The PDK used here is IHP SG13G2 with a modified .lib file: the timing, capacitance and power values were changed, while the .lef, .gds and wire RC files are unchanged. All results below are for the modified .lib, and differ from what the original PDK gives.

[src/rtl/vector_reduce_pkg.sv]
// Shared types and constants for the vector_reduce_unit lane-reduction pipeline.
// Mode encoding, per-stage sideband record and the latency helper live here.
package vector_reduce_pkg;

    typedef enum logic [1:0] {PASS, SUM, MAX, RSVD} reduce_mode_t;

    // Sideband that travels in lockstep with each vector through the tree.
    typedef struct packed {
        logic         valid;
        logic         eof;
        logic         chain;
        reduce_mode_t mode;
    } stage_meta_t;

    localparam logic [7:0] DEFAULT_CFG_ID = 8'd2;

    function automatic int calc_lat(input int n);
        return $clog2(n) + 1;
    endfunction

endpackage

[src/rtl/reduce_tree_level.sv]
// One registered level of the reduction tree: pairs adjacent lanes and
// registers either their wrapped sum or their signed maximum.
module reduce_tree_level
    import vector_reduce_pkg::*;
#(
    parameter int IN_LANES   = 8,
    parameter int DATA_WIDTH = 32
) (
    input  logic                                    clk,
    input  logic                                    rst,
    input  reduce_mode_t                            mode,
    input  logic [IN_LANES-1:0][DATA_WIDTH-1:0]     lanes_in,
    output logic [IN_LANES/2-1:0][DATA_WIDTH-1:0]   lanes_out
);

    localparam int OUT_LANES = IN_LANES / 2;

    logic [OUT_LANES-1:0][DATA_WIDTH-1:0] lanes_d;
    logic [OUT_LANES-1:0][DATA_WIDTH-1:0] lanes_q;

    always_comb begin
        lanes_d = '0;
        for (int i = 0; i < OUT_LANES; i++) begin
            if (mode == MAX) begin
                lanes_d[i] = ($signed(lanes_in[2*i]) > $signed(lanes_in[2*i+1]))
                             ? lanes_in[2*i] : lanes_in[2*i+1];
            end else begin
                lanes_d[i] = lanes_in[2*i] + lanes_in[2*i+1];
            end
        end
    end

    always_ff @(posedge clk) begin
        if (rst) begin
            lanes_q <= '0;
        end else begin
            lanes_q <= lanes_d;
        end
    end

    assign lanes_out = lanes_q;

endmodule

[src/rtl/vector_reduce_unit.sv]
// Pipelined lane reduction (PASS / SUM / signed MAX) with fixed latency $clog2(N)+1.
// Define REDUCE_FRAME_ACC_EN to fold SUM/MAX results across a frame and emit only at eof.
module vector_reduce_unit
    import vector_reduce_pkg::*;
#(
    parameter int         N          = 8,
    parameter int         DATA_WIDTH = 32,
    parameter logic [7:0] CFG_ID     = DEFAULT_CFG_ID
) (
    input  logic                           clk,
    input  logic                           rst,
    input  logic                           valid_in,
    input  logic                           eof_in,
    input  logic                           chainId_in,
    input  logic                           tracing,
    input  logic [7:0]                     configId,
    input  logic [7:0]                     configData,
    input  logic [N-1:0][DATA_WIDTH-1:0]   vector_in,
    output logic                           valid_out,
    output logic                           eof_out,
    output logic                           chainId_out,
    output logic [N-1:0][DATA_WIDTH-1:0]   vector_out
);

    localparam int LEVELS = calc_lat(N) - 1;

    typedef logic [N-1:0][DATA_WIDTH-1:0] vec_t;

    reduce_mode_t mode_d, mode_q;
    logic         unused_cfg_bits;

    assign unused_cfg_bits = ^configData[7:2];

    always_comb begin
        mode_d = mode_q;
        if (configId == CFG_ID && !tracing) begin
            mode_d = reduce_mode_t'(configData[1:0]);
        end
    end

    // Sideband and the unreduced vector shadow the tree, one register per level.
    stage_meta_t meta_d [LEVELS];
    stage_meta_t meta_q [LEVELS];
    vec_t        pass_d [LEVELS];
    vec_t        pass_q [LEVELS];

    always_comb begin
        meta_d[0] = '{valid: valid_in, eof: eof_in, chain: chainId_in, mode: mode_q};
        pass_d[0] = vector_in;
        for (int k = 1; k < LEVELS; k++) begin
            meta_d[k] = meta_q[k-1];
            pass_d[k] = pass_q[k-1];
        end
    end

    always_ff @(posedge clk) begin
        if (rst) begin
            mode_q <= PASS;
            for (int k = 0; k < LEVELS; k++) begin
                meta_q[k] <= '0;
                pass_q[k] <= '0;
            end
        end else begin
            mode_q <= mode_d;
            for (int k = 0; k < LEVELS; k++) begin
                meta_q[k] <= meta_d[k];
                pass_q[k] <= pass_d[k];
            end
        end
    end

    for (genvar k = 0; k < LEVELS; k++) begin : g_lvl
        logic [(N>>(k+1))-1:0][DATA_WIDTH-1:0] lanes;
        logic [(N>>k)-1:0][DATA_WIDTH-1:0]     lvl_in;
        reduce_mode_t                          lvl_mode;

        if (k == 0) begin : g_first
            assign lvl_in   = vector_in;
            assign lvl_mode = mode_q;
        end else begin : g_next
            assign lvl_in   = g_lvl[k-1].lanes;
            assign lvl_mode = meta_q[k-1].mode;
        end

        reduce_tree_level #(
            .IN_LANES   (N >> k),
            .DATA_WIDTH (DATA_WIDTH)
        ) u_level (
            .clk       (clk),
            .rst       (rst),
            .mode      (lvl_mode),
            .lanes_in  (lvl_in),
            .lanes_out (lanes)
        );
    end

    logic [DATA_WIDTH-1:0] tree_res;
    stage_meta_t           fin;
    vec_t                  reduced;

    assign tree_res = g_lvl[LEVELS-1].lanes[0];
    assign fin      = meta_q[LEVELS-1];

    logic valid_out_d, valid_out_q;
    logic eof_out_d,   eof_out_q;
    logic chain_out_d, chain_out_q;
    vec_t vector_out_d, vector_out_q;

`ifdef REDUCE_FRAME_ACC_EN
    logic [DATA_WIDTH-1:0] acc_d, acc_q;
    logic                  acc_vld_d, acc_vld_q;
    reduce_mode_t          acc_mode_d, acc_mode_q;
`endif

    always_comb begin
        valid_out_d  = 1'b0;
        eof_out_d    = eof_out_q;
        chain_out_d  = chain_out_q;
        vector_out_d = vector_out_q;
        reduced      = '0;
        reduced[0]   = tree_res;
`ifdef REDUCE_FRAME_ACC_EN
        acc_d      = acc_q;
        acc_vld_d  = acc_vld_q;
        acc_mode_d = acc_mode_q;
        // A mode mismatch means a new frame mode: restart from this result.
        if (acc_vld_q && acc_mode_q == fin.mode) begin
            if (fin.mode == MAX) begin
                reduced[0] = ($signed(acc_q) > $signed(tree_res)) ? acc_q : tree_res;
            end else begin
                reduced[0] = acc_q + tree_res;
            end
        end
`endif
        if (fin.valid) begin
            if (fin.mode == SUM || fin.mode == MAX) begin
`ifdef REDUCE_FRAME_ACC_EN
                if (fin.eof) begin
                    valid_out_d  = 1'b1;
                    eof_out_d    = 1'b1;
                    chain_out_d  = fin.chain;
                    vector_out_d = reduced;
                    acc_d        = '0;
                    acc_vld_d    = 1'b0;
                end else begin
                    acc_d      = reduced[0];
                    acc_vld_d  = 1'b1;
                    acc_mode_d = fin.mode;
                end
`else
                valid_out_d  = 1'b1;
                eof_out_d    = fin.eof;
                chain_out_d  = fin.chain;
                vector_out_d = reduced;
`endif
            end else begin
                valid_out_d  = 1'b1;
                eof_out_d    = fin.eof;
                chain_out_d  = fin.chain;
                vector_out_d = pass_q[LEVELS-1];
            end
        end
    end

    always_ff @(posedge clk) begin
        if (rst) begin
            valid_out_q  <= 1'b0;
            eof_out_q    <= 1'b0;
            chain_out_q  <= 1'b0;
            vector_out_q <= '0;
`ifdef REDUCE_FRAME_ACC_EN
            acc_q        <= '0;
            acc_vld_q    <= 1'b0;
            acc_mode_q   <= PASS;
`endif
        end else begin
            valid_out_q  <= valid_out_d;
            eof_out_q    <= eof_out_d;
            chain_out_q  <= chain_out_d;
            vector_out_q <= vector_out_d;
`ifdef REDUCE_FRAME_ACC_EN
            acc_q        <= acc_d;
            acc_vld_q    <= acc_vld_d;
            acc_mode_q   <= acc_mode_d;
`endif
        end
    end

    assign valid_out   = valid_out_q;
    assign eof_out     = eof_out_q;
    assign chainId_out = chain_out_q;
    assign vector_out  = vector_out_q;

endmodule

[config.mk]
export PLATFORM = ihp-sg13g2
export DESIGN_NAME = vector_reduce_unit
export DESIGN_NICKNAME = d
export VERILOG_FILES = /design/src/rtl/vector_reduce_pkg.sv /design/src/rtl/reduce_tree_level.sv /design/src/rtl/vector_reduce_unit.sv
export SDC_FILE = /design/constraint.sdc
export NUM_CORES = 2
export LEC_CHECK = 0
export ABC_CLOCK_PERIOD_IN_PS = 5600
export BUFFER_PORTS_ARGS = -buffer_cell sg13g2_buf_2
export CORE_MARGIN = 20
export CORE_UTILIZATION = 48
export CTS_BUF_LIST = sg13g2_buf_8
export CTS_CLUSTER_DIAMETER = 120
export DETAILED_ROUTE_END_ITERATION = 7
export LIB_FILES = /design/modified/sg13g2_stdcell_typ_1p20V_25C.lib
export PLACE_DENSITY = 0.65
export SETUP_SLACK_MARGIN = 0.3
export SKIP_CTS_REPAIR_TIMING = 1
export SLEW_MARGIN = 0
export SYNTH_ARGS = -nofsm -noshare
export SYNTH_HDL_FRONTEND = slang
export SYNTH_HIERARCHICAL = 1
export SYNTH_SLANG_ARGS = --single-unit
[constraint.sdc]
create_clock -name clk -period 5.6 [get_ports clk]
set_input_delay 0.56 -clock clk [delete_from_list [all_inputs] [get_ports clk]]
set_output_delay 0.56 -clock clk [all_outputs]
set_load 0.01 [all_outputs]
[ihp-sg13g2_excerpts/config.mk]
# Excerpt of ihp-sg13g2/config.mk
# The design's config.mk overrides what is set with ?=.
export DONT_USE_CELLS += \
sg13g2_lgcp_1 \
sg13g2_sighold \
sg13g2_slgcp_1 \
sg13g2_dfrbp_2
export IO_PLACER_V ?= Metal2
export IO_PLACER_H ?= Metal3
export MIN_ROUTING_LAYER    ?= Metal2
export MAX_ROUTING_LAYER    ?= Metal5
[ihp-sg13g2_excerpts/tech.lef]
# Excerpt of ihp-sg13g2/lef/sg13g2_tech.lef
LAYER Metal1
  TYPE ROUTING ;
  DIRECTION HORIZONTAL ;
  PITCH 0.42 ;
  WIDTH 0.16 ;
END Metal1
LAYER Metal2
  TYPE ROUTING ;
  DIRECTION VERTICAL ;
  PITCH 0.48 ;
  WIDTH 0.20 ;
END Metal2
LAYER Metal3
  TYPE ROUTING ;
  DIRECTION HORIZONTAL ;
  PITCH 0.42 ;
  WIDTH 0.20 ;
END Metal3
LAYER Metal4
  TYPE ROUTING ;
  DIRECTION VERTICAL ;
  PITCH 0.48 ;
  WIDTH 0.20 ;
END Metal4
LAYER Metal5
  TYPE ROUTING ;
  DIRECTION HORIZONTAL ;
  PITCH 0.42 ;
  WIDTH 0.20 ;
END Metal5
# Excerpt of ihp-sg13g2/lef/sg13g2_stdcell.lef
SITE CoreSite
  CLASS CORE ;
  SIZE 0.48 BY 3.78 ;
END CoreSite
[ihp-sg13g2_excerpts/setRC.tcl]
# Excerpt of ihp-sg13g2/setRC.tcl
# Resistance in kohm and capacitance in pF, per um of wire. Final timing uses extracted values instead.
set_layer_rc -layer Metal2 -resistance 2.53519E-03 -capacitance 1.69121E-04
set_layer_rc -layer Metal3 -resistance 1.54329E-03 -capacitance 1.82832E-04
set_layer_rc -layer Metal4 -resistance 6.31424E-04 -capacitance 1.66454E-04
set_layer_rc -layer Metal5 -resistance 6.84051E-04 -capacitance 8.57431E-05
set_wire_rc -signal -resistance 2.07259E-03 -capacitance 1.73072E-04
set_wire_rc -clock -resistance 2.48603E-03 -capacitance 1.44812E-04
[ihp-sg13g2_excerpts/modified/cells.lib]
/* modified .lib (not the original values) */
/* An excerpt, not the whole library; the values are the modified ones that the flow read. It holds,
   for a selection of cell families, the type with the most total area after synthesis. Some cells
   of the worst setup path after layout are included. Some of that path's arcs have their delay
   table, with only the index points near the path's slews and loads. Of an arc's conditions, only
   those that set its delay on the path are kept. Further tables are examples, with their first few
   index points only. Everything else is left out. */
/* /design/modified/sg13g2_stdcell_typ_1p20V_25C.lib (modified) */
library (sg13g2_stdcell_typ_1p20V_25C) {
  delay_model : table_lookup;
  capacitive_load_unit (1,pf);
  leakage_power_unit : "1pW";
  time_unit : "1ns";
  voltage_unit : "1V";
  input_threshold_pct_fall : 50;
  input_threshold_pct_rise : 50;
  nom_voltage : 1.2;
  output_threshold_pct_fall : 50;
  output_threshold_pct_rise : 50;
  slew_lower_threshold_pct_fall : 20;
  slew_lower_threshold_pct_rise : 20;
  slew_upper_threshold_pct_fall : 80;
  slew_upper_threshold_pct_rise : 80;
  power_lut_template (POWER_7x7ds1) {
    variable_1 : input_transition_time;
    variable_2 : total_output_net_capacitance;
  }
  lu_table_template (TIMING_DELAY_7x7ds1) {
    variable_1 : input_net_transition;
    variable_2 : total_output_net_capacitance;
  }
  power_lut_template (passive_POWER_7x1ds1) {
    variable_1 : input_transition_time;
  }
  cell (sg13g2_a21o_1) {
    area : 12.7008;
    pin (X) {
      direction : "output";
      function : "((A1*A2)+B1)";
      timing () {
        related_pin : "A2";
        timing_sense : positive_unate;
        timing_type : combinational;
        when : "!B1";
        cell_rise (TIMING_DELAY_7x7ds1) {
          index_1 ("0.0186, 0.0966, 0.174");
          index_2 ("0.001, 0.0234");
          values ( \
            "0.0719873, 0.131986", \
            "0.100224, 0.160584", \
            "0.120845, 0.182135" \
          );
        }
      }
    }
    pin (A1) {
      direction : "input";
      capacitance : 0.00206536;
    }
    pin (A2) {
      direction : "input";
      capacitance : 0.00213358;
    }
    pin (B1) {
      direction : "input";
      capacitance : 0.00200004;
    }
  }
  cell (sg13g2_a21oi_1) {
    area : 9.072;
    cell_leakage_power : 113.332;
    pin (Y) {
      direction : "output";
      function : "!((A1*A2)+B1)";
    }
    pin (A1) {
      direction : "input";
      capacitance : 0.00229058;
    }
    pin (A2) {
      direction : "input";
      capacitance : 0.00231761;
    }
    pin (B1) {
      direction : "input";
      capacitance : 0.0021875;
    }
  }
  cell (sg13g2_and2_1) {
    area : 9.072;
    cell_leakage_power : 78.4377;
    pin (X) {
      direction : "output";
      function : "(A*B)";
      timing () {
        related_pin : "B";
        timing_sense : positive_unate;
        timing_type : combinational;
        cell_rise (TIMING_DELAY_7x7ds1) {
          index_1 ("0.0186, 0.0966");
          index_2 ("0.001, 0.0234");
          values ( \
            "0.0602347, 0.118751", \
            "0.0865147, 0.145702" \
          );
        }
      }
    }
    pin (A) {
      direction : "input";
      capacitance : 0.00259341;
    }
    pin (B) {
      direction : "input";
      capacitance : 0.00258684;
    }
  }
  cell (sg13g2_buf_1) {
    area : 7.2576;
    cell_leakage_power : 73.9124;
    pin (X) {
      direction : "output";
      function : "A";
    }
    pin (A) {
      direction : "input";
      capacitance : 0.00208232;
    }
  }
  cell (sg13g2_buf_2) {
    area : 9.072;
    pin (X) {
      direction : "output";
      function : "A";
      timing () {
        related_pin : "A";
        timing_sense : positive_unate;
        timing_type : combinational;
        cell_fall (TIMING_DELAY_7x7ds1) {
          index_1 ("0.0186, 0.0966, 0.174");
          index_2 ("0.0468, 0.078, 0.1296");
          values ( \
            "0.088249, 0.113548, 0.154933", \
            "0.115307, 0.140668, 0.182028", \
            "0.133853, 0.159324, 0.200676" \
          );
        }
      }
    }
    pin (A) {
      direction : "input";
      capacitance : 0.00240972;
    }
  }
  cell (sg13g2_dfrbpq_1) {
    area : 48.9888;
    cell_leakage_power : 367.572;
    pin (Q) {
      direction : "output";
      function : "IQ";
      timing () {
        related_pin : "CLK";
        timing_sense : non_unate;
        timing_type : rising_edge;
        cell_rise (TIMING_DELAY_7x7ds1) {
          index_1 ("0.0186, 0.0966");
          index_2 ("0.001, 0.0234, 0.039");
          values ( \
            "0.14537, 0.206047, 0.246331", \
            "0.180311, 0.241523, 0.281915" \
          );
        }
      }
    }
    pin (CLK) {
      direction : "input";
      capacitance : 0.00249271;
      internal_power () {
        rise_power (passive_POWER_7x1ds1) {
          index_1 ("0.0186, 0.0966");
          values ( \
            "0.00729089, 0.00703593" \
          );
        }
      }
    }
    pin (D) {
      direction : "input";
      capacitance : 0.00127766;
    }
    pin (RESET_B) {
      direction : "input";
      capacitance : 0.00457799;
    }
    ff (IQ,IQN) {
      clear : "RESET_B'";
      clocked_on : "CLK";
      next_state : "D";
    }
  }
  cell (sg13g2_inv_1) {
    area : 5.4432;
    cell_leakage_power : 69.9336;
    pin (Y) {
      direction : "output";
      function : "!(A)";
      timing () {
        related_pin : "A";
        timing_sense : negative_unate;
        timing_type : combinational;
        cell_rise (TIMING_DELAY_7x7ds1) {
          index_1 ("0.0186, 0.0966");
          index_2 ("0.001, 0.0234");
          values ( \
            "0.0119275, 0.0492402", \
            "0.0231034, 0.0738798" \
          );
        }
      }
    }
    pin (A) {
      direction : "input";
      capacitance : 0.00263805;
    }
  }
  cell (sg13g2_mux2_1) {
    area : 18.144;
    cell_leakage_power : 184.754;
    pin (X) {
      direction : "output";
      function : "(!S*A0)+(S*A1)";
      timing () {
        related_pin : "A0";
        timing_sense : positive_unate;
        timing_type : combinational;
        cell_rise (TIMING_DELAY_7x7ds1) {
          index_1 ("0.0186, 0.0966");
          index_2 ("0.001, 0.0234, 0.039");
          values ( \
            "0.0614324, 0.116346, 0.150862", \
            "0.0890472, 0.144219, 0.178811" \
          );
        }
      }
    }
    pin (A0) {
      direction : "input";
      capacitance : 0.00286397;
    }
    pin (A1) {
      direction : "input";
      capacitance : 0.00297115;
    }
    pin (S) {
      direction : "input";
      capacitance : 0.00520182;
    }
  }
  cell (sg13g2_nand2b_1) {
    area : 9.072;
    cell_leakage_power : 113.184;
    pin (Y) {
      direction : "output";
      function : "!(!A_N*B)";
    }
    pin (A_N) {
      direction : "input";
      capacitance : 0.00190585;
    }
    pin (B) {
      direction : "input";
      capacitance : 0.00257156;
    }
  }
  cell (sg13g2_nand4_1) {
    area : 10.8864;
    pin (Y) {
      direction : "output";
      function : "!(A*B*C*D)";
      timing () {
        related_pin : "B";
        timing_sense : negative_unate;
        timing_type : combinational;
        cell_rise (TIMING_DELAY_7x7ds1) {
          index_1 ("0.0186, 0.0966");
          index_2 ("0.001, 0.0234");
          values ( \
            "0.0271818, 0.0823513", \
            "0.0521017, 0.12021" \
          );
        }
      }
    }
    pin (A) {
      direction : "input";
      capacitance : 0.00244038;
    }
    pin (B) {
      direction : "input";
      capacitance : 0.00255879;
    }
    pin (C) {
      direction : "input";
      capacitance : 0.00257471;
    }
    pin (D) {
      direction : "input";
      capacitance : 0.00254944;
    }
  }
  cell (sg13g2_nor2b_1) {
    area : 9.072;
    cell_leakage_power : 113.324;
    pin (Y) {
      direction : "output";
      function : "!(A+!B_N)";
      internal_power () {
        related_pin : "B_N";
        rise_power (POWER_7x7ds1) {
          index_1 ("0.0186, 0.0966");
          index_2 ("0.001, 0.0234");
          values ( \
            "0.00318706, 0.00330924", \
            "0.00311429, 0.00327067" \
          );
        }
      }
    }
    pin (A) {
      direction : "input";
      capacitance : 0.00233878;
    }
    pin (B_N) {
      direction : "input";
      capacitance : 0.00181274;
    }
  }
  cell (sg13g2_nor3_2) {
    area : 16.3296;
    pin (Y) {
      direction : "output";
      function : "!(A+B+C)";
      timing () {
        related_pin : "C";
        timing_sense : negative_unate;
        timing_type : combinational;
        cell_rise (TIMING_DELAY_7x7ds1) {
          index_1 ("0.0186, 0.0966, 0.174");
          index_2 ("0.001, 0.0468");
          values ( \
            "0.0467609, 0.256061", \
            "0.0702227, 0.285667", \
            "0.084629, 0.316582" \
          );
        }
      }
    }
    pin (A) {
      direction : "input";
      capacitance : 0.00460775;
    }
    pin (B) {
      direction : "input";
      capacitance : 0.00460144;
    }
    pin (C) {
      direction : "input";
      capacitance : 0.00445748;
    }
  }
  cell (sg13g2_o21ai_1) {
    area : 9.072;
    cell_leakage_power : 113.976;
    pin (Y) {
      direction : "output";
      function : "!((A1+A2)*B1)";
      timing () {
        related_pin : "A1";
        timing_sense : negative_unate;
        timing_type : combinational;
        cell_fall (TIMING_DELAY_7x7ds1) {
          index_1 ("0.174, 0.3294, 0.6408");
          index_2 ("0.001, 0.0234");
          values ( \
            "0.0746054, 0.171227", \
            "0.0925201, 0.211276", \
            "0.114201, 0.27262" \
          );
        }
      }
      internal_power () {
        related_pin : "B1";
        rise_power (POWER_7x7ds1) {
          index_1 ("0.0186, 0.0966, 0.174");
          index_2 ("0.001, 0.0234, 0.039");
          values ( \
            "0.00131187, 0.00170969, 0.00170378", \
            "0.00119306, 0.00152686, 0.00155704", \
            "0.00130792, 0.0014148, 0.00152043" \
          );
        }
      }
    }
    pin (A1) {
      direction : "input";
      capacitance : 0.00279839;
    }
    pin (A2) {
      direction : "input";
      capacitance : 0.0027727;
    }
    pin (B1) {
      direction : "input";
      capacitance : 0.00266399;
    }
  }
  cell (sg13g2_or2_1) {
    area : 9.072;
    cell_leakage_power : 113.746;
    pin (X) {
      direction : "output";
      function : "(A+B)";
      timing () {
        related_pin : "A";
        timing_sense : positive_unate;
        timing_type : combinational;
        cell_rise (TIMING_DELAY_7x7ds1) {
          index_1 ("0.0186, 0.0966");
          index_2 ("0.001, 0.0234, 0.039");
          values ( \
            "0.0310017, 0.0672876, 0.0911757", \
            "0.0514417, 0.0880154, 0.111933" \
          );
        }
      }
    }
    pin (A) {
      direction : "input";
      capacitance : 0.00212313;
    }
    pin (B) {
      direction : "input";
      capacitance : 0.00197552;
    }
  }
  cell (sg13g2_tiehi) {
    area : 7.2576;
    cell_leakage_power : 52.2595;
    pin (L_HI) {
      direction : "output";
      function : "1";
    }
  }
  cell (sg13g2_xnor2_1) {
    area : 14.5152;
    cell_leakage_power : 198.662;
    pin (Y) {
      direction : "output";
      function : "!(A^B)";
      timing () {
        related_pin : "A";
        timing_sense : non_unate;
        timing_type : combinational;
        cell_rise (TIMING_DELAY_7x7ds1) {
          index_1 ("0.0186, 0.0966");
          index_2 ("0.001, 0.0234");
          values ( \
            "0.0543961, 0.186415", \
            "0.0819378, 0.218583" \
          );
        }
      }
    }
    pin (A) {
      direction : "input";
      capacitance : 0.00528448;
    }
    pin (B) {
      direction : "input";
      capacitance : 0.00478301;
    }
  }
}
The following results are with the modified .lib, not the original.
## Cells and area after synthesis, for the excerpt's cell types

Cells by type:

| cell | count | area (um^2) |
|---|---|---|
| dfrbpq_1 | 1268 | 62117.8 |
| nor2b_1 | 878 | 7965.2 |
| o21ai_1 | 584 | 5298.0 |
| a21oi_1 | 531 | 4817.2 |
| buf_1 | 512 | 3715.9 |
| nand2b_1 | 378 | 3429.2 |
| xnor2_1 | 157 | 2278.9 |
| buf_2 | 232 | 2104.7 |
| inv_1 | 357 | 1943.2 |
| a21o_1 | 150 | 1905.1 |
| and2_1 | 145 | 1315.4 |
| mux2_1 | 67 | 1215.6 |
| or2_1 | 96 | 870.9 |
| nand4_1 | 67 | 729.4 |
| nor3_2 | 11 | 179.6 |
| tiehi | 4 | 29.0 |
| other types (23) | 2286 | 24716.7 |
| total | 7723 | 124632.1 |

## Cell delays on the worst setup path of the routed design

Loads are pin plus wire capacitance. Wire resistance can move a delay away from a plain table lookup.

| launch | value |
|---|---|
| kind | input port to flip-flop |
| arrival at the input port | 0.5600 ns |

Arcs:

| cell | arc | edges | wire delay to the input (ns) | input transition (ns) | load capacitance (pF) | arc delay (ns) |
|---|---|---|---|---|---|---|
| buf_2 | A->X | fall->fall | 0.0002 | 0.0005 | 0.0549 | 0.0861 |
| and3_2 | B->X | fall->fall | 0.0046 | 0.0677 | 0.0182 | 0.1092 |
| nor3_2 | C->Y | fall->rise | 0.0002 | 0.0373 | 0.0072 | 0.0808 |
| a21o_1 | A2->X | rise->rise | 0.0001 | 0.0822 | 0.0176 | 0.1396 |
| a22oi_1 | A2->Y | rise->fall | 0.0002 | 0.0711 | 0.0145 | 0.1093 |
| a221oi_1 | B1->Y | fall->rise | 0.0002 | 0.1002 | 0.0328 | 0.3484 |
| o21ai_1 | A1->Y | rise->fall | 0.0007 | 0.3899 | 0.0135 | 0.1672 |
| a221oi_1 | B1->Y | fall->rise | 0.0002 | 0.1158 | 0.0414 | 0.4176 |
| o21ai_1 | A1->Y | rise->fall | 0.0015 | 0.4788 | 0.0058 | 0.1321 |
| and3_2 | B->X | fall->fall | 0.0001 | 0.0878 | 0.0258 | 0.1272 |
| a21o_1 | A2->X | fall->fall | 0.0004 | 0.0471 | 0.0246 | 0.1523 |
| nor4_1 | D->Y | fall->rise | 0.0004 | 0.0749 | 0.0035 | 0.1202 |
| o21ai_1 | A2->Y | rise->fall | 0.0000 | 0.1276 | 0.0035 | 0.0667 |
| nand4_1 | B->Y | fall->rise | 0.0000 | 0.0378 | 0.0047 | 0.0430 |
| and2_1 | B->X | rise->rise | 0.0001 | 0.0432 | 0.0035 | 0.0750 |

| end of the path | value |
|---|---|
| arrival time | 2.7438 ns |
| required time | 5.8319 ns |
| path slack | 3.0881 ns |

The following results are with the modified .lib, not the original.
==> impl_metrics.yaml <==
placed_design:
  dpl-instance-area_mm2: 0.134
  port_buffers: 530
  hpwl_mm: 215
  finalWeightedCongestion: 0.566
  pre_cts_slack_ns: 2.82
sta:
  layout_setup_ws_ns: 3.09
  clock-skew-final_ns: 0.0164
  tns_ns: 0
  grt_setup_unrepaired: "false"
  setup_viol: 0
  finalCriticalPeriod_ns: 2.51
  maxSlewViolCount: 0
  relSlewSlack: 0.698
  drv_fanout: 1
  final.period_utilization: 0.449
  max_freq_mhz: 398
  worst_pin_slew_ns: 0.757
  timing.final.hold_violations: 0
worst_setup_path:
  slowest_stage: "a221oi_1"
  path_cells: "buf_2, and3_2, nor3_2, a21o_1, a22oi_1, a221oi_1, o21ai_1, a221oi_1, o21ai_1, and3_2, a21o_1, nor4_1, o21ai_1, nand4_1, and2_1"
  end_kind: "register"
  crit_path_max_fanout: 7
  startpoint_type: "primary input"
  slowest_delay_ns: 0.42
  cp_data_arrival_time_ns: 2.74
  required_ns: 5.83
  path_class: "in -> reg"
  cp_common_cell: "o21ai_1"
min_path:
  hold_path.class: "reg -> reg"
power_and_ir_drop:
  pwr-share-seq: 0.577
  clkPwrFrac: 0.303
  p_comb_frac: 0.120
  leakagePower_nw: 7030
  p_int_mw: 11.5
  powerDensity_mw_per_mm2: 107
  ir_drop_uv: 9240
  power.share.switching: 0.231
  power_switching_mw: 3.45
route:
  drc_errors: 0
  drtPass1Iterations: 5
  antenna_left: 0
  wirelength_mm: 265
  vias_per_cell: 5.79
  num_vias: 54900
  drt_iter0_drc: 3127
  wl_per_cell_um: 27.9
final_layout:
  syn_to_final_growth_pct: 11.8
  diodes: 0
  drive_above_1_share: 0.105
  fin_nets: 9758
  fin_util: 0.540
  fin_area_mm2: 0.139
clocking:
  clockRootBuffer: "buf_8"
  clk_latency_ns: 0.34
  cts_tree: "built"
  path_clk_slew_ns: 0.03
  cts_htree_levels: 5
  cts_buffers: 209
  clockBufferDepth: 4
  clkSinkCount: 1268
status:
  outcome: "finished, violations left"
  violations: "max-fanout violations"
synth:
  synth.top_cell.area_share: 0.498
  syn_inst: 7723
  synth_area_leaders: "dfrbpq_1 (50%), nor2b_1 (6.4%), o21ai_1 (4.3%), a21oi_1 (3.9%), buf_1 (3.0%)"
  syn_area_per_cell_um2: 16.1
  synth_seq_cells: 1268
  ys_seq_area_frac: 0.498
  yosysWarnings: 8
  syn-cell-area_mm2: 0.125
  yosysUniqueCellTypes: 39
  synth.largest_area_cell: "dfrbpq_1"
grt:
  grt_start_max_net_pins: 17
  antenna_found_initial: 2
  grt_pass1_wl_mm: 393
  grt-ovfl-total: 0
  track_usage: 0.110
  grt_pass1_vias: 54400
die:
  nWellTaps: 0
  die_h_um: 550
  die_area_mm2: 0.302
  start_util: 0.483
  core_area_mm2: 0.258
  die_w_um: 550
  pin_count: 537
  rows: 134
flow_run:
  cap_violations: 0
critical path, delay by kind of cell:
kind / cells / cell delay [ns]
AO/OA/AOI/OAI: 8 / 1.54
AND/OR/NAND/NOR: 6 / 0.55
buffers and inverters: 1 / 0.09
synth_stat cells (all sizes together):
library cell / count
tiehi: 4
nand4: 67
nand2: 354
xor2: 90
nor4: 54
nor3: 182
nor2: 438
mux2: 67
a22oi: 214
o21ai: 584
and2: 145
and4: 18
buf: 856
and3: 38
nand2b: 378
a21o: 152
nand3b: 26
a21oi: 743
or2: 96
dfrbpq: 1268
or3: 20
inv: 361
or4: 18
nor2b: 878
nand3: 369
xnor2: 157
a221oi: 146
registers in the layout, summed over array words and instances, names as in the netlist:
register,cells
g_lvl.u_level/lanes_out,224
pass_q,768
chainId_out,1
g_lvl.lvl_mode,2
valid_out,1
meta_q,15
eof_out,1
vector_out,256
metal layers:
layer | global-route usage | routed length, um
Metal2 | 0.254 | 131000
Metal5 | 0.00114 | 815
Metal4 | 0.00219 | 9310
Metal3 | 0.187 | 124000
cell families after synthesis:
family	Yosys count	share of synthesized area
AND/OR/NAND/NOR	3081	0.221
AO/OA/AOI/OAI	1839	0.157
flip-flops	1268	0.498
buffers and inverters	1217	0.0852
XOR/XNOR	247	0.0288
multiplexers	67	0.00975
other	4	0.000233
final cells by class:
cell class	instances	area [um^2]
Inverter	361	1970
Timing Repair Buffer	1138	9220
Tie cell	1268	9200
Clock inverter	4	32.7
Sequential cell	1268	62100
Clock buffer	209	4930
Multi-Input combinational cell	5234	51900
Fill cell	14600	119000
power groups by stage:
stage | clock network, mW | registers [mW] | logic, mW
floorplan | 0 | 8.52 | 1.45
global placement | 0 | 8.68 | 1.70
detailed placement | 0 | 8.68 | 1.75
CTS | 4.62 | 8.63 | 1.76
global route | 4.95 | 8.66 | 2.02
finish | 4.53 | 8.63 | 1.80
per-stage QoR:
| stage | hold slack (ns) | std cells | total power [mW] |
|---|---|---|---|
| 3_3_place_gp | 0.232 | 9269 | 10.4 |
| 4_1_cts | 0.221 | 9482 | 15.0 |
| 6_report | 0.228 | 9482 | 15.0 |
| 2_1_floorplan | 0.230 | 8987 | 9.97 |
| 3_5_place_dp | 0.233 | 9269 | 10.4 |
| 5_1_grt | 0.236 | 9482 | 15.6 |
layout by cell type, fill, tap and decap left out, types with 40 or more instances in the layout:
| cell type | Yosys | layout |
|---|---|---|
| nor2b_1 | 878 | 878 |
| nor4_1 | 40 | 40 |
| nand3_1 | 369 | 369 |
| mux2_1 | 67 | 67 |
| nand2b_1 | 378 | 378 |
| a21oi_1 | 531 | 531 |
| xnor2_1 | 157 | 157 |
| buf_2 | 232 | 532 |
| o21ai_1 | 584 | 584 |
| nor3_1 | 171 | 171 |
| nand4_1 | 67 | 67 |
| nand2_1 | 351 | 351 |
| xor2_1 | 90 | 90 |
| buf_8 | 37 | 209 |
| nor2_1 | 432 | 432 |
| inv_1 | 357 | 359 |
| or2_1 | 96 | 96 |
| dfrbpq_1 | 1268 | 1268 |
| tiehi | 4 | 1268 |
| a22oi_1 | 214 | 214 |
| and2_1 | 145 | 145 |
| a221oi_1 | 146 | 146 |
| a21o_1 | 150 | 150 |
| a21oi_2 | 212 | 212 |
| buf_1 | 512 | 606 |
path summary, 6_finish.rpt:
kind,startpoint,end,slack (ns),depth (start not counted)
worst max-delay path,vector_in[192],g_lvl[0].u_level/lanes_out[126]$_SDFF_PP0_,3.09,15
worst min-delay path,pass_q[0][54]$_SDFF_PP0_,pass_q[0][310]$_SDFF_PP0_,0.23,1
worst max register to register,g_lvl[1].u_level/lanes_out[3]$_SDFF_PP0_,g_lvl[2].u_level/lanes_out[28]$_SDFF_PP0_,3.24,12
worst min register to register,pass_q[0][54]$_SDFF_PP0_,pass_q[0][310]$_SDFF_PP0_,0.23,1
Note: power is estimated with default switching activity, not from simulation.
